File: config.mk
export PLATFORM = asap7
export DESIGN_NAME = gmii_tx_framer_flat
export DESIGN_NICKNAME = d
export VERILOG_FILES = /design/src/rtl/gmii_pkg.sv /design/src/rtl/gmii_tx_framer_if.sv /design/src/rtl/crc32_d8.sv /design/src/rtl/gmii_tx_framer.sv /design/src/flat_wrapper.sv
export SDC_FILE = /design/constraint.sdc
export NUM_CORES = 1
export LEC_CHECK = 0
export CAP_MARGIN = 30
export CELL_PAD_IN_SITES_DETAIL_PLACEMENT = 1
export CELL_PAD_IN_SITES_GLOBAL_PLACEMENT = 1
export CORE_MARGIN = 0.75
export CORE_UTILIZATION = 50
export CORNER = TC
export DETAILED_ROUTE_END_ITERATION = 6
export DONT_BUFFER_PORTS = 1
export HOLD_SLACK_MARGIN = 15.0
export PLACE_DENSITY = 0.92
export SYNTH_ARGS = -nofsm -noshare
export SYNTH_HDL_FRONTEND = slang
export SYNTH_SLANG_ARGS = --single-unit
File: constraint.sdc
# times in ps, capacitances in fF
create_clock -name tx_clk -period 570 [get_ports tx_clk]
set_clock_uncertainty 10 [all_clocks]
set_input_delay 114 -clock tx_clk [delete_from_list [all_inputs] [get_ports tx_clk]]
set_output_delay 114 -clock tx_clk [all_outputs]
set_load 5 [all_outputs]
File: src/rtl/gmii_pkg.sv
// Shared types and constants for the GMII transmit framer and its CRC helper.
package gmii_pkg;

    typedef enum logic [2:0] {
        ST_IDLE  = 3'd0,
        ST_PRE   = 3'd1,
        ST_SFD   = 3'd2,
        ST_DATA  = 3'd3,
        ST_PAD   = 3'd4,
        ST_FCS   = 3'd5,
        ST_DRAIN = 3'd6,
        ST_IFG   = 3'd7
    } gmii_state_t;

    localparam logic [7:0]  GMII_PREAMBLE   = 8'h55;
    localparam logic [7:0]  GMII_SFD        = 8'hD5;
    localparam logic [31:0] CRC32_POLY_REFL = 32'hEDB88320;
    localparam logic [31:0] CRC32_INIT      = 32'hFFFFFFFF;
    localparam logic [2:0]  GMII_PRE_LEN    = 3'd7;

endpackage

File: src/rtl/gmii_tx_framer_if.sv
// Byte-stream input handshake and GMII output bundle of the transmit framer.
interface gmii_tx_framer_if;

    logic [7:0] in_data;
    logic       in_valid;
    logic       in_last;
    logic       in_err;
    logic       in_ready;
    logic [7:0] tx_data;
    logic       tx_en;
    logic       tx_er;
    logic       busy;
    logic       underrun;

    modport master (
        output in_data, in_valid, in_last, in_err,
        input  in_ready, tx_data, tx_en, tx_er, busy, underrun
    );

    modport slave (
        input  in_data, in_valid, in_last, in_err,
        output in_ready, tx_data, tx_en, tx_er, busy, underrun
    );

endinterface

File: src/rtl/crc32_d8.sv
// Combinational byte-wide CRC-32 step (reflected polynomial); the register lives in the caller.
module crc32_d8
    import gmii_pkg::*;
(
    input  logic [31:0] crc_in,
    input  logic [7:0]  data,
    output logic [31:0] crc_out
);

    function automatic logic [31:0] crc32_byte(input logic [31:0] crc, input logic [7:0] d);
        logic [31:0] c;
        c = crc ^ {24'h000000, d};
        for (int i = 0; i < 8; i++) begin
            c = {1'b0, c[31:1]} ^ (c[0] ? CRC32_POLY_REFL : 32'h00000000);
        end
        return c;
    endfunction

    assign crc_out = crc32_byte(crc_in, data);

endmodule

File: src/rtl/gmii_tx_framer.sv
// GMII transmit framer: preamble/SFD, payload, optional pad + FCS, inter-frame gap.
// Padding and FCS generation are built only when GMII_TX_FCS_EN is defined.
module gmii_tx_framer
    import gmii_pkg::*;
#(
    parameter int IFG_CYCLES  = 12,
    parameter int MIN_PAYLOAD = 60
) (
    input  logic            tx_clk,
    input  logic            tx_rst,
    gmii_tx_framer_if.slave bus
);

    localparam int                IFG_W    = (IFG_CYCLES > 1) ? $clog2(IFG_CYCLES) : 1;
    localparam logic [IFG_W-1:0]  IFG_LAST = IFG_W'(IFG_CYCLES - 1);

    gmii_state_t      state_r, state_nx_s;
    logic [2:0]       pre_cnt_r, pre_cnt_nx_s;
    logic [IFG_W-1:0] ifg_cnt_r, ifg_cnt_nx_s;
    logic [7:0]       tx_data_r, tx_data_nx_s;
    logic             tx_en_r, tx_en_nx_s;
    logic             tx_er_r, tx_er_nx_s;
    logic             busy_r;
    logic             underrun_r, underrun_nx_s;

`ifdef GMII_TX_FCS_EN
    localparam logic [10:0] MIN_LEN = 11'(MIN_PAYLOAD);

    logic [10:0] byte_cnt_r, byte_cnt_nx_s, byte_cnt_inc_s;
    logic [31:0] crc_r, crc_nx_s, crc_step_s, fcs_s;
    logic [7:0]  crc_byte_s, fcs_byte_s;
    logic [1:0]  fcs_idx_r, fcs_idx_nx_s;

    crc32_d8 u_crc32_d8 (
        .crc_in  (crc_r),
        .data    (crc_byte_s),
        .crc_out (crc_step_s)
    );

    // Counter saturates so oversize frames still go out in full.
    assign byte_cnt_inc_s = (byte_cnt_r == 11'h7FF) ? byte_cnt_r : byte_cnt_r + 11'd1;
    assign crc_byte_s     = (state_r == ST_PAD) ? 8'h00 : bus.in_data;
    assign fcs_s          = ~crc_r;

    // FCS byte selection, least-significant byte first.
    always_comb begin
        case (fcs_idx_r)
            2'd0:    fcs_byte_s = fcs_s[7:0];
            2'd1:    fcs_byte_s = fcs_s[15:8];
            2'd2:    fcs_byte_s = fcs_s[23:16];
            2'd3:    fcs_byte_s = fcs_s[31:24];
            default: fcs_byte_s = 8'h00;
        endcase
    end
`endif

    // Next-state and next-output logic; outputs are registered one cycle later.
    always_comb begin
        state_nx_s    = state_r;
        pre_cnt_nx_s  = pre_cnt_r;
        ifg_cnt_nx_s  = ifg_cnt_r;
        tx_data_nx_s  = 8'h00;
        tx_en_nx_s    = 1'b0;
        tx_er_nx_s    = 1'b0;
        underrun_nx_s = 1'b0;
`ifdef GMII_TX_FCS_EN
        byte_cnt_nx_s = byte_cnt_r;
        crc_nx_s      = crc_r;
        fcs_idx_nx_s  = fcs_idx_r;
`endif
        case (state_r)
            ST_IDLE: begin
                if (bus.in_valid) begin
                    state_nx_s   = ST_PRE;
                    tx_data_nx_s = GMII_PREAMBLE;
                    tx_en_nx_s   = 1'b1;
                    pre_cnt_nx_s = 3'd1;
                end else begin
                    state_nx_s   = ST_IDLE;
                end
            end
            ST_PRE: begin
                tx_data_nx_s = GMII_PREAMBLE;
                tx_en_nx_s   = 1'b1;
                if (pre_cnt_r == GMII_PRE_LEN - 3'd1) begin
                    state_nx_s   = ST_SFD;
                    pre_cnt_nx_s = 3'd0;
                end else begin
                    pre_cnt_nx_s = pre_cnt_r + 3'd1;
                end
            end
            ST_SFD: begin
                tx_data_nx_s  = GMII_SFD;
                tx_en_nx_s    = 1'b1;
                state_nx_s    = ST_DATA;
`ifdef GMII_TX_FCS_EN
                byte_cnt_nx_s = 11'd0;
                crc_nx_s      = CRC32_INIT;
                fcs_idx_nx_s  = 2'd0;
`endif
            end
            ST_DATA: begin
                if (bus.in_valid) begin
                    tx_data_nx_s  = bus.in_data;
                    tx_en_nx_s    = 1'b1;
                    tx_er_nx_s    = bus.in_err;
`ifdef GMII_TX_FCS_EN
                    byte_cnt_nx_s = byte_cnt_inc_s;
                    crc_nx_s      = crc_step_s;
`endif
                    if (bus.in_last) begin
`ifdef GMII_TX_FCS_EN
                        state_nx_s = (byte_cnt_inc_s < MIN_LEN) ? ST_PAD : ST_FCS;
`else
                        state_nx_s = ST_IFG;
`endif
                        ifg_cnt_nx_s = {IFG_W{1'b0}};
                    end else begin
                        state_nx_s = ST_DATA;
                    end
                end else begin
                    // Underrun: one errored byte closes the frame, then discard the rest.
                    tx_en_nx_s    = 1'b1;
                    tx_er_nx_s    = 1'b1;
                    underrun_nx_s = 1'b1;
                    state_nx_s    = ST_DRAIN;
                end
            end
`ifdef GMII_TX_FCS_EN
            ST_PAD: begin
                tx_en_nx_s    = 1'b1;
                byte_cnt_nx_s = byte_cnt_inc_s;
                crc_nx_s      = crc_step_s;
                if (byte_cnt_inc_s >= MIN_LEN) begin
                    state_nx_s = ST_FCS;
                end else begin
                    state_nx_s = ST_PAD;
                end
            end
            ST_FCS: begin
                tx_data_nx_s = fcs_byte_s;
                tx_en_nx_s   = 1'b1;
                if (fcs_idx_r == 2'd3) begin
                    state_nx_s   = ST_IFG;
                    ifg_cnt_nx_s = {IFG_W{1'b0}};
                    fcs_idx_nx_s = 2'd0;
                end else begin
                    fcs_idx_nx_s = fcs_idx_r + 2'd1;
                end
            end
`endif
            ST_DRAIN: begin
                if (bus.in_valid && bus.in_last) begin
                    state_nx_s   = ST_IFG;
                    ifg_cnt_nx_s = {IFG_W{1'b0}};
                end else begin
                    state_nx_s   = ST_DRAIN;
                end
            end
            ST_IFG: begin
                if (ifg_cnt_r == IFG_LAST) begin
                    state_nx_s   = ST_IDLE;
                    ifg_cnt_nx_s = {IFG_W{1'b0}};
                end else begin
                    ifg_cnt_nx_s = ifg_cnt_r + {{(IFG_W-1){1'b0}}, 1'b1};
                end
            end
            default: begin
                state_nx_s = ST_IDLE;
            end
        endcase
    end

    // State, counter, CRC and output registers with synchronous reset.
    always_ff @(posedge tx_clk) begin
        if (tx_rst) begin
            state_r    <= ST_IDLE;
            pre_cnt_r  <= 3'd0;
            ifg_cnt_r  <= {IFG_W{1'b0}};
            tx_data_r  <= 8'h00;
            tx_en_r    <= 1'b0;
            tx_er_r    <= 1'b0;
            busy_r     <= 1'b0;
            underrun_r <= 1'b0;
`ifdef GMII_TX_FCS_EN
            byte_cnt_r <= 11'd0;
            crc_r      <= CRC32_INIT;
            fcs_idx_r  <= 2'd0;
`endif
        end else begin
            state_r    <= state_nx_s;
            pre_cnt_r  <= pre_cnt_nx_s;
            ifg_cnt_r  <= ifg_cnt_nx_s;
            tx_data_r  <= tx_data_nx_s;
            tx_en_r    <= tx_en_nx_s;
            tx_er_r    <= tx_er_nx_s;
            busy_r     <= (state_nx_s != ST_IDLE);
            underrun_r <= underrun_nx_s;
`ifdef GMII_TX_FCS_EN
            byte_cnt_r <= byte_cnt_nx_s;
            crc_r      <= crc_nx_s;
            fcs_idx_r  <= fcs_idx_nx_s;
`endif
        end
    end

    assign bus.in_ready = (state_r == ST_DATA) || (state_r == ST_DRAIN);
    assign bus.tx_data  = tx_data_r;
    assign bus.tx_en    = tx_en_r;
    assign bus.tx_er    = tx_er_r;
    assign bus.busy     = busy_r;
    assign bus.underrun = underrun_r;

endmodule

File: src/flat_wrapper.sv
// flat-port wrapper written by rule: the top's interface ports become plain ports
module gmii_tx_framer_flat import gmii_pkg::*;
#(
    parameter int IFG_CYCLES  = 12,
    parameter int MIN_PAYLOAD = 60
)
  (tx_clk, tx_rst, bus_in_data, bus_in_valid, bus_in_last, bus_in_err, bus_in_ready, bus_tx_data, bus_tx_en, bus_tx_er, bus_busy, bus_underrun);
  gmii_tx_framer_if bus_i ();
  input  logic tx_clk;
  input  logic tx_rst;
  input wire logic [$bits(bus_i.in_data)-1:0] bus_in_data;
  input wire logic [$bits(bus_i.in_valid)-1:0] bus_in_valid;
  input wire logic [$bits(bus_i.in_last)-1:0] bus_in_last;
  input wire logic [$bits(bus_i.in_err)-1:0] bus_in_err;
  output wire logic [$bits(bus_i.in_ready)-1:0] bus_in_ready;
  output wire logic [$bits(bus_i.tx_data)-1:0] bus_tx_data;
  output wire logic [$bits(bus_i.tx_en)-1:0] bus_tx_en;
  output wire logic [$bits(bus_i.tx_er)-1:0] bus_tx_er;
  output wire logic [$bits(bus_i.busy)-1:0] bus_busy;
  output wire logic [$bits(bus_i.underrun)-1:0] bus_underrun;
  assign bus_i.in_data = bus_in_data;
  assign bus_i.in_valid = bus_in_valid;
  assign bus_i.in_last = bus_in_last;
  assign bus_i.in_err = bus_in_err;
  assign bus_in_ready = bus_i.in_ready;
  assign bus_tx_data = bus_i.tx_data;
  assign bus_tx_en = bus_i.tx_en;
  assign bus_tx_er = bus_i.tx_er;
  assign bus_busy = bus_i.busy;
  assign bus_underrun = bus_i.underrun;
  gmii_tx_framer #(.IFG_CYCLES(IFG_CYCLES), .MIN_PAYLOAD(MIN_PAYLOAD)) u_core (.tx_clk(tx_clk), .tx_rst(tx_rst), .bus(bus_i));
endmodule
# After elaboration in Yosys (flattened, before gate mapping)
# Cells that the tools add are included.
# W data, S select, Z words.
# word_totals
register_bits,22
input_bits,13
out_inout_bits,13
# classes
add_sub_neg,2
reduce_logical,10
n_mux,22
bitwise,1
n_eq_ne,11
# op_table
op,count
$pmux W8 S4,1
$mux W3,6
$pmux W3 S6,1
$mux W4,4
$pmux W4 S3,1
$eq A3 B3 Y1 const B,3
$mux W8,1
$mux W7,1
$eq A3 B2 Y1 const B,2
$ne A2 B2 Y1 const B,3
$pmux W3 S2,1
$reduce_bool A3 Y1,2
$mux W1,5
$add A4 B1 Y4 const B,1
$eq A4 B4 Y1 const B,1
$reduce_and A4 Y1,1
$add A3 B1 Y3 const B,1
$eq A3 B1 Y1 const B,1
$logic_not A3 Y1,1
$reduce_or A3 Y1,1
$ne A2 B1 Y1 const B,1
$pmux W1 S2,1
$reduce_and A2 Y1,1
$reduce_bool A2 Y1,1
other kinds (4),4

# Longest topological paths before layout
# Gate-level depths: netlist (run 1).
# depth
ltp_word,4
ltp_mapped,6
ltp_nobuf,5

# Worst setup path after synthesis (run 1)
# No wires, ideal clock.
# synth_timing
path_kind,flip-flop to output port
from,register u_core.state_r[0]
to,output port bus_in_ready
setup_slack_ps,291.4
arrival_time_ps,154.6
stages_incl_launch_ff,5
path_cell_list,DFFHQNx1 BUFx3 INVx2 OR3x1 NAND2x1
# synth_via
elab_chain_len,2
word_cells_on_any_way,3
# synth_lines
element,line_no,source
start: declaration,gmii_tx_framer.sv:17,"gmii_state_t state_r, state_nx_s;"
start signal: assignment,gmii_tx_framer.sv:191,state_r <= state_nx_s;
$eq A3 B2 Y1 or $eq A3 B3 Y1 (tied branches),gmii_tx_framer.sv:207,assign bus.in_ready = (state_r == ST_DATA) || (state_r == ST_DRAIN);
$logic_or A1 B1 Y1 (*),gmii_tx_framer.sv:207,
end: declaration,flat_wrapper.sv:15,output wire logic [$bits(bus_i.in_ready)-1:0] bus_in_ready;
# Every way passes the cells marked *; elsewhere a longest branch is shown, timed or not.

# Worst setup path after layout (run 1)
# Same ends and word-level chain as after synthesis.

==> flow_summary.yaml, run 1 <==
status:
  run_status: "complete, no violations"
worst_hold_path:
  hold_class: "in -> reg"
  worst_hold_path.endpoint: "u_core.pre_cnt_r[2]$_SDFFE_PP0P_"
  hold_path_depth: 1
  holdCritStartpoint: "tx_rst"
global_route:
  grt_remaining_overflow: 0
  pin_count_of_the_biggest_net_entering_global_routing: 13
  grtUsageTotal_pct: 6.388
  vias_in_the_first_global_route: 928
  grt_pass1_wl_um: 413
worst_setup_path:
  timing.critical_path.buf_inv: 1
  cp.required_ps: 446
  worst-endpoint-arrival_ps: 238
  regToRegStartpoint: "u_core.state_r[1]$_SDFF_PP0_"
  path_delay_family: "flip-flops"
  crit_path_cell_trace: "INVx2 -> OR3x1 -> NAND2x1"
  cp_slowest_stage_delay_ps: 96
  worst_path_max_delay_cell: "DFFHQNx1"
  worst_r2r_endpoint: "u_core.ifg_cnt_r[2]$_SDFFE_PP0P_"
  launching_element_type_of_the_critical_path: "register"
  critPathCaptureType: "primary output"
  crit_fanout: 11
  worstRegToRegCells: 5
  internal_reg_to_reg_setup_slack_ps: 300
  setup.worst_path.class: "reg -> out"
floorplan:
  die_y_um: 7.020
  die_area_um2: 49.28
  num_rows: 20
  ios: 26
  chipWidth_um: 7.020
  floorplan.initialDensity_pct: 51.23
  core-area_um2: 29.74
layout:
  fillers: 219
  multi_input_area_um2: 6.998
  area_overhead_of_the_layout_relative_to_synthesis_pct: 5.551
  final_nets: 137
  layout-drive-gt1-share_pct: 23.58
  seqCellArea_um2: 6.415
  final_cell_count_no_fill: 163
  number_of_diodes_added_for_antenna_fixing: 0
  layout.cells.most_common_list: "INVx1 (22), DFFHQNx1 (22), AO21x1 (12)"
timing:
  final-hold-violation-count: 0
  final.min_clock_period_ps: 362.2
  report.final.slew_viol_count: 0
  final_min_period_over_clock_period_pct: 63.55
  max_slew.worst_pin.slew_ps: 99.93
  finalSetupViolCount: 0
  slew_headroom_pct: 68.77
  grt_setup_unrepaired: "no"
  fin_tns_setup_ps: 0
  worst_slack_ps: 207.8
  achievable-frequency_mhz: 2761
power_and_ir_drop:
  total_leakage_power_nw: 13.54
  worst_ir_drop_vdd_mv: 2.798
  powerDensity_nw_per_um2: 4883
drt:
  detail_route.wirelength_um: 244
  detail_route.iter0.violations: 25
  detailroute.wirelength.m4_um: 23
  detail_route.first_pass.iterations: 3
  drt.antenna.violating_nets: 0
  route.layer.m2.wl_um: 97
  route.m3.wl_um: 116
  num_vias: 945
  route.detailed.drc: 0
  detail_route.vias_per_cell: 5.798
  routed_wire_length_per_instance_um: 1.497
clock_network:
  cts_hold_buffers: 0
  clk_latency_ps: 47
  cts-htree-levels: 1
  clock_path_buffers: 2
  cts.root.buffer_cell: "BUFx2"
  number_of_cts_inserted_buffers: 3
  cts_setup_buffers: 0
  worst_setup_hold_path_clk_slew_ps: 38
  clock_sink_count: 22
  post_cts_resize_count: 0
  tritoncts: "done"
synthesis:
  synth_top_area_cell: "DFFHQNx1"
  synth_area_leaders: "DFFHQNx1 (42%), AO21x1 (6.9%), AND3x1 (6.3%)"
  yosys.cell_types.count: 26
  ys_seq_elements: 22
  yosysTopAreaCellShare_pct: 42.11
  synth_sequential_area_ratio_pct: 42.11
  synthesis.instances: 125
  synth_area_per_cell_um2: 0.1219
  synthesis.nets: 138
  synthesis.yosys.warnings: 1
  syn_area_um2: 15.24
place:
  place_inst: 159
  dp_worst_setup_slack_ps: 266.7
  final_hpwl_dp_um: 197
  io_buffers: 0
  gpl.final_weighted_congestion: 0.4693
job:
  max-cap-violations: 0
==> sequential cells by signal (all words and copies together), names as in the netlist <==
signal,flops
u_core.bus.tx_data,8
u_core.ifg_cnt_r,4
u_core.pre_cnt_r,3
u_core.state_r,3
u_core.bus.busy,1
u_core.bus.tx_en,1
u_core.bus.tx_er,1
u_core.bus.underrun,1
==> worst max path at each step <==
stage                                       from           end  slack [ps]  cells after the start
global route        u_core.state_r[0]$_SDFF_PP0_  bus_in_ready         201                      3
global placement    u_core.state_r[0]$_SDFF_PP0_  bus_in_ready         273                      3
floorplan           u_core.state_r[0]$_SDFF_PP0_  bus_in_ready         291                      4
detailed placement  u_core.state_r[0]$_SDFF_PP0_  bus_in_ready         267                      3
finish              u_core.state_r[0]$_SDFF_PP0_  bus_in_ready         208                      3
CTS                 u_core.state_r[0]$_SDFF_PP0_  bus_in_ready         207                      3
==> cells by family after synthesis <==
kind of cell	after synthesis	synth area share, %
AOI/OAI and AO/OA	27	19.04
adders and majority gates	1	0.8612
buffers and inverters	31	11.96
DFF	22	42.11
and+or+nand+nor	44	26.03
==> power breakdown <==
part	internal [mW]	total, mW	switching, mW
Clock	0.00865	0.0225	0.0138
Sequential	0.0468	0.0480	0.00128
Combinational	0.00322	0.00803	0.00480
==> cell type report <==
class / instances / area share [%]
Clock buffer: 4 / 2.085
Inverter: 25 / 7.253
Multi-Input combinational cell: 72 / 43.52
Sequential cell: 22 / 39.89
Tap cell: 40 / 7.253
==> worst register-to-register path, stage by stage, from the launching register on <==
cell and delay, ps:
DFFHQNx1 95, OR2x4 57, NOR2x1 23, AND3x1 32
AND3x1 26, AO21x2 17
==> per-layer routing <==
| metal | track usage, % | share of wire (%) | vias up |
|---|---|---|---|
| M1 | - | - | 399 |
| M2 | 13.31 | 40 | 501 |
| M3 | 12.90 | 48 | 34 |
| M4 | 3.223 | 9.4 | 11 |
| M5 | 1.844 | 2.5 | 0 |
| M6 | 0 | 0 | 0 |
| M7 | 0 | 0 | - |
==> synth_stat cells <==
cell and n:
MAJx2 1, BUFx6f 2, NOR2x1 6, AOI21x1 4, OR3x1 7, AO32x1 2
BUFx2 1, OR4x2 1, BUFx3 2, NAND2x1 4, BUFx4f 1, OA211x2 4
OR2x4 2, AO31x2 1, OR4x1 1, OAI21x1 3, INVx1 22, INVx2 1
OR3x2 1, OR2x2 3, DFFHQNx1 22, AND3x1 11, AO21x1 12, AND2x2 8
INVx3 2, AO21x2 1
==> through the flow <==
step / utilization, % / cell area [um2] / power [mW] / hold WS (ps)
finish: 54.07 / 16.08 / 0.07852 / 40.87
global route: 54.07 / 16.08 / 0.08007 / 38.71
CTS: 54.07 / 16.08 / 0.07884 / 39.68
detailed placement: 52.94 / 15.75 / 0.05815 / 64.90
global placement: 52.94 / 15.75 / 0.05797 / 63.90
floorplan: - / 15.24 / 0.05865 / 61.52
Power figures use the tool's default switching activity.
==> inputs of run 2 (changes only) <==
Settings changed: CORE_UTILIZATION 50 to 42, PLACE_DENSITY 0.92 to 0.84.
Clock period 570 ps to 320 ps, I/O delays scaled along.
==> flow_summary.yaml, run 2 (synthesis gave the netlist of run 1 again) <==
worst_setup_path:
  crit_fanout: 11
  cp.required_ps: 246
  launching_element_type_of_the_critical_path: "register"
  critPathCaptureType: "primary output"
  setup.worst_path.class: "reg -> out"
  worst-endpoint-arrival_ps: 230
  worstRegToRegCells: 5
drt:
  drt.antenna.violating_nets: 0
  detail_route.first_pass.iterations: 2
  detail_route.iter0.violations: 6
  route.detailed.drc: 0
  num_vias: 1000
  routed_wire_length_per_instance_um: 1.460
  detail_route.wirelength_um: 257
  detail_route.vias_per_cell: 5.682
timing:
  worst_slack_ps: 16.45
  finalSetupViolCount: 0
  slew_headroom_pct: 68.12
  final_min_period_over_clock_period_pct: 94.86
  fin_tns_setup_ps: 0
  final.min_clock_period_ps: 303.6
  achievable-frequency_mhz: 3294
  max_slew.worst_pin.slew_ps: 102.0
  grt_setup_unrepaired: "no"
  final-hold-violation-count: 0
  report.final.slew_viol_count: 0
layout:
  final_nets: 147
  largest_register_ffs: 8
  seqCellArea_um2: 6.430
  layout.cells.most_common_list: "INVx1 (22), DFFHQNx1 (21), BUFx2 (13)"
  layout-drive-gt1-share_pct: 29.55
  area_overhead_of_the_layout_relative_to_synthesis_pct: 10.43
  design_area_um2: 16.83
  number_of_diodes_added_for_antenna_fixing: 0
  commonest_non_fill_non_tap_cell_in_the_layout: "INVx1"
  multi_input_area_um2: 6.998
  fillers: 245
place:
  post_dp_cell_area_um2: 15.86
  final_hpwl_dp_um: 192.2
  io_buffers: 0
  dp_worst_setup_slack_ps: 59.95
  gpl.final_weighted_congestion: 0.5168
clock_network:
  clk_latency_ps: 46
  number_of_cts_inserted_buffers: 3
  tritoncts: "done"
  clock_sink_count: 22
  worst_setup_hold_path_clk_slew_ps: 34
  clock_path_buffers: 2
  cts-htree-levels: 1
  cts.root.buffer_cell: "BUFx2"
status:
  run_status: "complete, no violations"
floorplan:
  num_rows: 22
  core-area_um2: 35.60
  ios: 26
  die_area_um2: 56.58
  chipWidth_um: 7.522
  die_y_um: 7.522
  floorplan.initialDensity_pct: 42.79
power_and_ir_drop:
  worst_ir_drop_vdd_mv: 1.785
  total_leakage_power_nw: 14.33
  comb_power_share_pct: 12.2
  switching_power_mw: 0.03429
  switching_share_pct: 25.51
  p_clk_share_pct: 24.0
  powerDensity_nw_per_um2: 7989
  power.internal_mw: 0.1001
  power.sequential.fraction_pct: 63.8
global_route:
  vias_in_the_first_global_route: 977
  grtUsageTotal_pct: 6.010
  grt_remaining_overflow: 0
  grt_pass1_wl_um: 433
  pin_count_of_the_biggest_net_entering_global_routing: 12
job:
  max-cap-violations: 0
worst_hold_path:
  hold_path_depth: 2
  hold_class: "in -> reg"
[run 2: changes by cell type in the layout (fill, tap and decap cells not counted), sizes merged]
cell | previous run | this run
BUF | 4 | 13
[run 2: layout make-up]
class	instances	area share (%)
Timing Repair Buffer	10	4.333
Multi-Input combinational cell	72	41.59
Inverter	25	6.932
Clock buffer	3	1.300
Tap cell	44	7.626
Sequential cell	22	38.21
[run 2: timing repair]
item	CTS	global route
endpoints found under the setup margin	0	1
setup buffers	0	0
hold endpoints to repair	9	1
hold buffers	9	1
resized for setup	0	1
[run 2: power by group through the flow]
stage	Clock [mW]	Sequential (mW)	Combinational (mW)
4_1_cts	0.0339	0.0856	0.0164
2_1_floorplan	0	0.0880	0.0164
5_1_grt	0.0360	0.0858	0.0173
6_report	0.0323	0.0857	0.0164
3_3_place_gp	0	0.0892	0.0142
3_5_place_dp	0	0.0892	0.0143
[run 2: worst max-delay path, stage by stage, from the launching register on]
cell and delay, ps:
DFFHQNx1 99, INVx3 20, OR3x1 33, NAND2x1 31
[run 2: per-stage QoR]
step	util [%]	total power, mW	cells	hold slack [ps]
finish	47.26	0.1344	176	19.43
global route	47.26	0.1392	176	16.32
global placement	44.55	0.1033	163	49.61
CTS	47.01	0.1359	175	16.23
floorplan	-	0.1045	125	55.85
detailed placement	44.55	0.1035	163	49.84
[run 2: path summary, 6_finish.rpt]
path | slack (ps) | from | to
min reg2reg | 64 | u_core.ifg_cnt_r[1]$_SDFFE_PP0P_ | u_core.ifg_cnt_r[1]$_SDFFE_PP0P_
min | 19 | bus_in_valid | u_core.bus.underrun$_SDFF_PP0_
max | 16 | u_core.state_r[2]$_SDFF_PP0_ | bus_in_ready
max reg2reg | 56 | u_core.state_r[1]$_SDFF_PP0_ | u_core.ifg_cnt_r[2]$_SDFFE_PP0P_
[run 2: routing by layer]
| metal | wire length, um | track usage, % | vias up |
|---|---|---|---|
| M1 | - | - | 418 |
| M2 | 103 | 12.30 | 528 |
| M3 | 118 | 11.80 | 44 |
| M4 | 25 | 2.484 | 10 |
| M5 | 10 | 2.859 | 0 |
| M6 | 0 | 0 | 0 |
| M7 | 0 | 0 | - |
==> inputs of run 3 (changes only) <==
Settings changed: CORE_UTILIZATION 42 to 43, PLACE_DENSITY 0.84 to 0.85, SYNTH_HIERARCHICAL set to 1, SYNTH_MINIMUM_KEEP_SIZE set to 0.
==> flow_summary.yaml, run 3 <==
status:
  run_status: "complete, no violations"
worst_setup_path:
  regToRegStartpoint: "u_core/state_r[2]$_SDFF_PP0_"
  setup.worst_path.class: "reg -> out"
  startpoint: "u_core/state_r[0]$_SDFF_PP0_"
  launching_element_type_of_the_critical_path: "register"
  crit_fanout: 13
  cp_slowest_stage_delay_ps: 98
  worst_r2r_endpoint: "u_core/ifg_cnt_r[1]$_SDFFE_PP0P_"
  critPathCaptureType: "primary output"
  cp.required_ps: 246
  worst-endpoint-arrival_ps: 231
  worst_setup_path_endpoint: "bus_in_ready"
  internal_reg_to_reg_setup_slack_ps: 70
  crit_path_cell_trace: "XOR2x2 -> AND2x2"
  worst_path_max_delay_cell: "DFFHQNx1"
  worstRegToRegCells: 4
global_route:
  grtUsageTotal_pct: 5.970
  grt_remaining_overflow: 0
  vias_in_the_first_global_route: 936
  use_m2_pct: 13.05
  pin_count_of_the_biggest_net_entering_global_routing: 14
  use_m3_pct: 11.14
  grt_pass1_wl_um: 430
  grt.m4_usage_pct: 2.356
  most_crowded_layer_gr: "M2"
timing:
  slew_headroom_pct: 64.74
  report.final.slew_viol_count: 0
  finalSetupViolCount: 0
  hold_ws_ps: 21.20
  worst_slack_ps: 15.17
  grt_setup_unrepaired: "no"
  final-hold-violation-count: 0
  fin_tns_setup_ps: 0
  achievable-frequency_mhz: 3281
  final.min_clock_period_ps: 304.8
  final_min_period_over_clock_period_pct: 95.26
  max_slew.worst_pin.slew_ps: 112.8
clock_network:
  clk_latency_ps: 46
  clock_path_buffers: 2
  clock_sink_count: 22
  cts_setup_buffers: 0
  cts.root.buffer_cell: "BUFx2"
  cts-htree-levels: 1
  tritoncts: "done"
  number_of_cts_inserted_buffers: 3
  post_cts_resize_count: 0
  worst_setup_hold_path_clk_slew_ps: 34
power_and_ir_drop:
  total_leakage_power_nw: 13.92
  power_mw: 0.1346
  powerDensity_nw_per_um2: 7964
  worst_ir_drop_vdd_mv: 2.375
synthesis:
  synth_area_leaders: "DFFHQNx1 (42%), INVx1 (6.0%), AND2x2 (5.1%)"
  synth_sequential_area_ratio_pct: 41.94
  synthesis.instances: 119
  synthesis.nets: 132
  synthesis.yosys.warnings: 33
  post_synth_arst_share_pct: 0
  yosysTopAreaCellShare_pct: 41.94
  synth_area_per_cell_um2: 0.1285
  yosys.cell_types.count: 28
  yosysMostFrequentCell: "DFFHQNx1"
  post_synth_most_frequent_cells: "DFFHQNx1 (22), INVx1 (21), AND2x2 (9)"
  dominantRegCellSynth: "DFFHQNx1"
  ys_seq_elements: 22
  syn_area_um2: 15.29
  synth_top_area_cell: "DFFHQNx1"
layout:
  design_area_um2: 16.90
  layout-drive-gt1-share_pct: 32.28
  final_core_utilization_pct: 50.17
  layout.cells.most_common_list: "DFFHQNx1 (22), INVx1 (21), BUFx2 (13)"
  commonest_non_fill_non_tap_cell_in_the_layout: "DFFHQNx1"
  area_overhead_of_the_layout_relative_to_synthesis_pct: 10.49
  final_nets: 142
  largest_register_ffs: 8
  number_of_diodes_added_for_antenna_fixing: 0
  final_cell_count_no_fill: 169
worst_hold_path:
  hold_class: "in -> reg"
floorplan:
  floorplan.initialDensity_pct: 45.41
  die_y_um: 7.463
  chipWidth_um: 7.463
  core-area_um2: 33.68
  num_rows: 21
  ios: 26
  die_area_um2: 55.70
place:
  io_buffers: 0
  post_dp_cell_area_um2: 15.95
  dp_worst_setup_slack_ps: 72.37
  gpl.final_weighted_congestion: 0.5286
  final_hpwl_dp_um: 193.7
  place_inst: 156
drt:
  route.detailed.drc: 0
  detail_route.iter0.violations: 26
  num_vias: 995
  detail_route.first_pass.iterations: 2
  detail_route.vias_per_cell: 5.888
  routed_wire_length_per_instance_um: 1.509
  drt.antenna.violating_nets: 0
  detail_route.wirelength_um: 255
job:
  max-cap-violations: 0
-- run 3: repair_timing --
item	in CTS	in global routing
setup endpoints to repair	0	0
hold endpoints to repair	9	4
hold buffers	8	2
-- run 3: power by group --
group / switching (mW) / total (mW) / internal [mW]
clock network: 0.0224 / 0.0322 / 0.00984
registers: 0.00281 / 0.0862 / 0.0834
logic: 0.00909 / 0.0161 / 0.00702
-- run 3: area by class of cell --
class                   count  area (um2)
flip-flops and latches     22       6.415
well taps                  42       1.225
fillers                   233       16.78
multi-input cells          69       7.275
repair buffers             10      0.7290
inverters                  23       1.035
clock buffers               3      0.2187
-- run 3: critical path: cells and delay by family (launching register included) --
family | cells | cell delay, ps
XOR/XNOR | 1 | 53
AND/OR/NAND/NOR | 1 | 31
flip-flops | 1 | 98
-- run 3: kinds of logic (layout without fill, tap and decap cells) --
| family | Yosys count | count (layout) | synth area share, % |
|---|---|---|---|
| compound gates | 29 | 29 | 22.59 |
| buf+inv | 28 | 36 | 10.49 |
| flops | 22 | 22 | 41.94 |
| xor+xnor | 1 | 1 | 1.049 |
| simple gates | 38 | 38 | 23.07 |
| fa+ha+maj | 1 | 1 | 0.8580 |
-- run 3: per-layer routing --
metal | routed length [um] | share of wire, %
M7 | 0 | 0
M6 | 0 | 0
M5 | 15 | 5.9
M4 | 24 | 9.4
M3 | 115 | 45
M2 | 100 | 39
-- run 3: how the worst min path moves through the flow --
| stage | slack, ps | from | cells past startpoint | to |
|---|---|---|---|---|
| finish | 21 | tx_rst | 2 | u_core/pre_cnt_r[2]$_SDFFE_PP0P_ |
| global route | 19 | bus_in_data[6] | 2 | u_core/bus.tx_data[6]$_SDFF_PP0_ |
| CTS | 17 | bus_in_valid | 2 | u_core/bus.tx_data[5]$_SDFF_PP0_ |
| detailed placement | 50 | tx_rst | 1 | u_core/pre_cnt_r[2]$_SDFFE_PP0P_ |
| global placement | 49 | tx_rst | 1 | u_core/pre_cnt_r[2]$_SDFFE_PP0P_ |
| floorplan | 57 | bus_in_data[1] | 1 | u_core/bus.tx_data[1]$_SDFF_PP0_ |
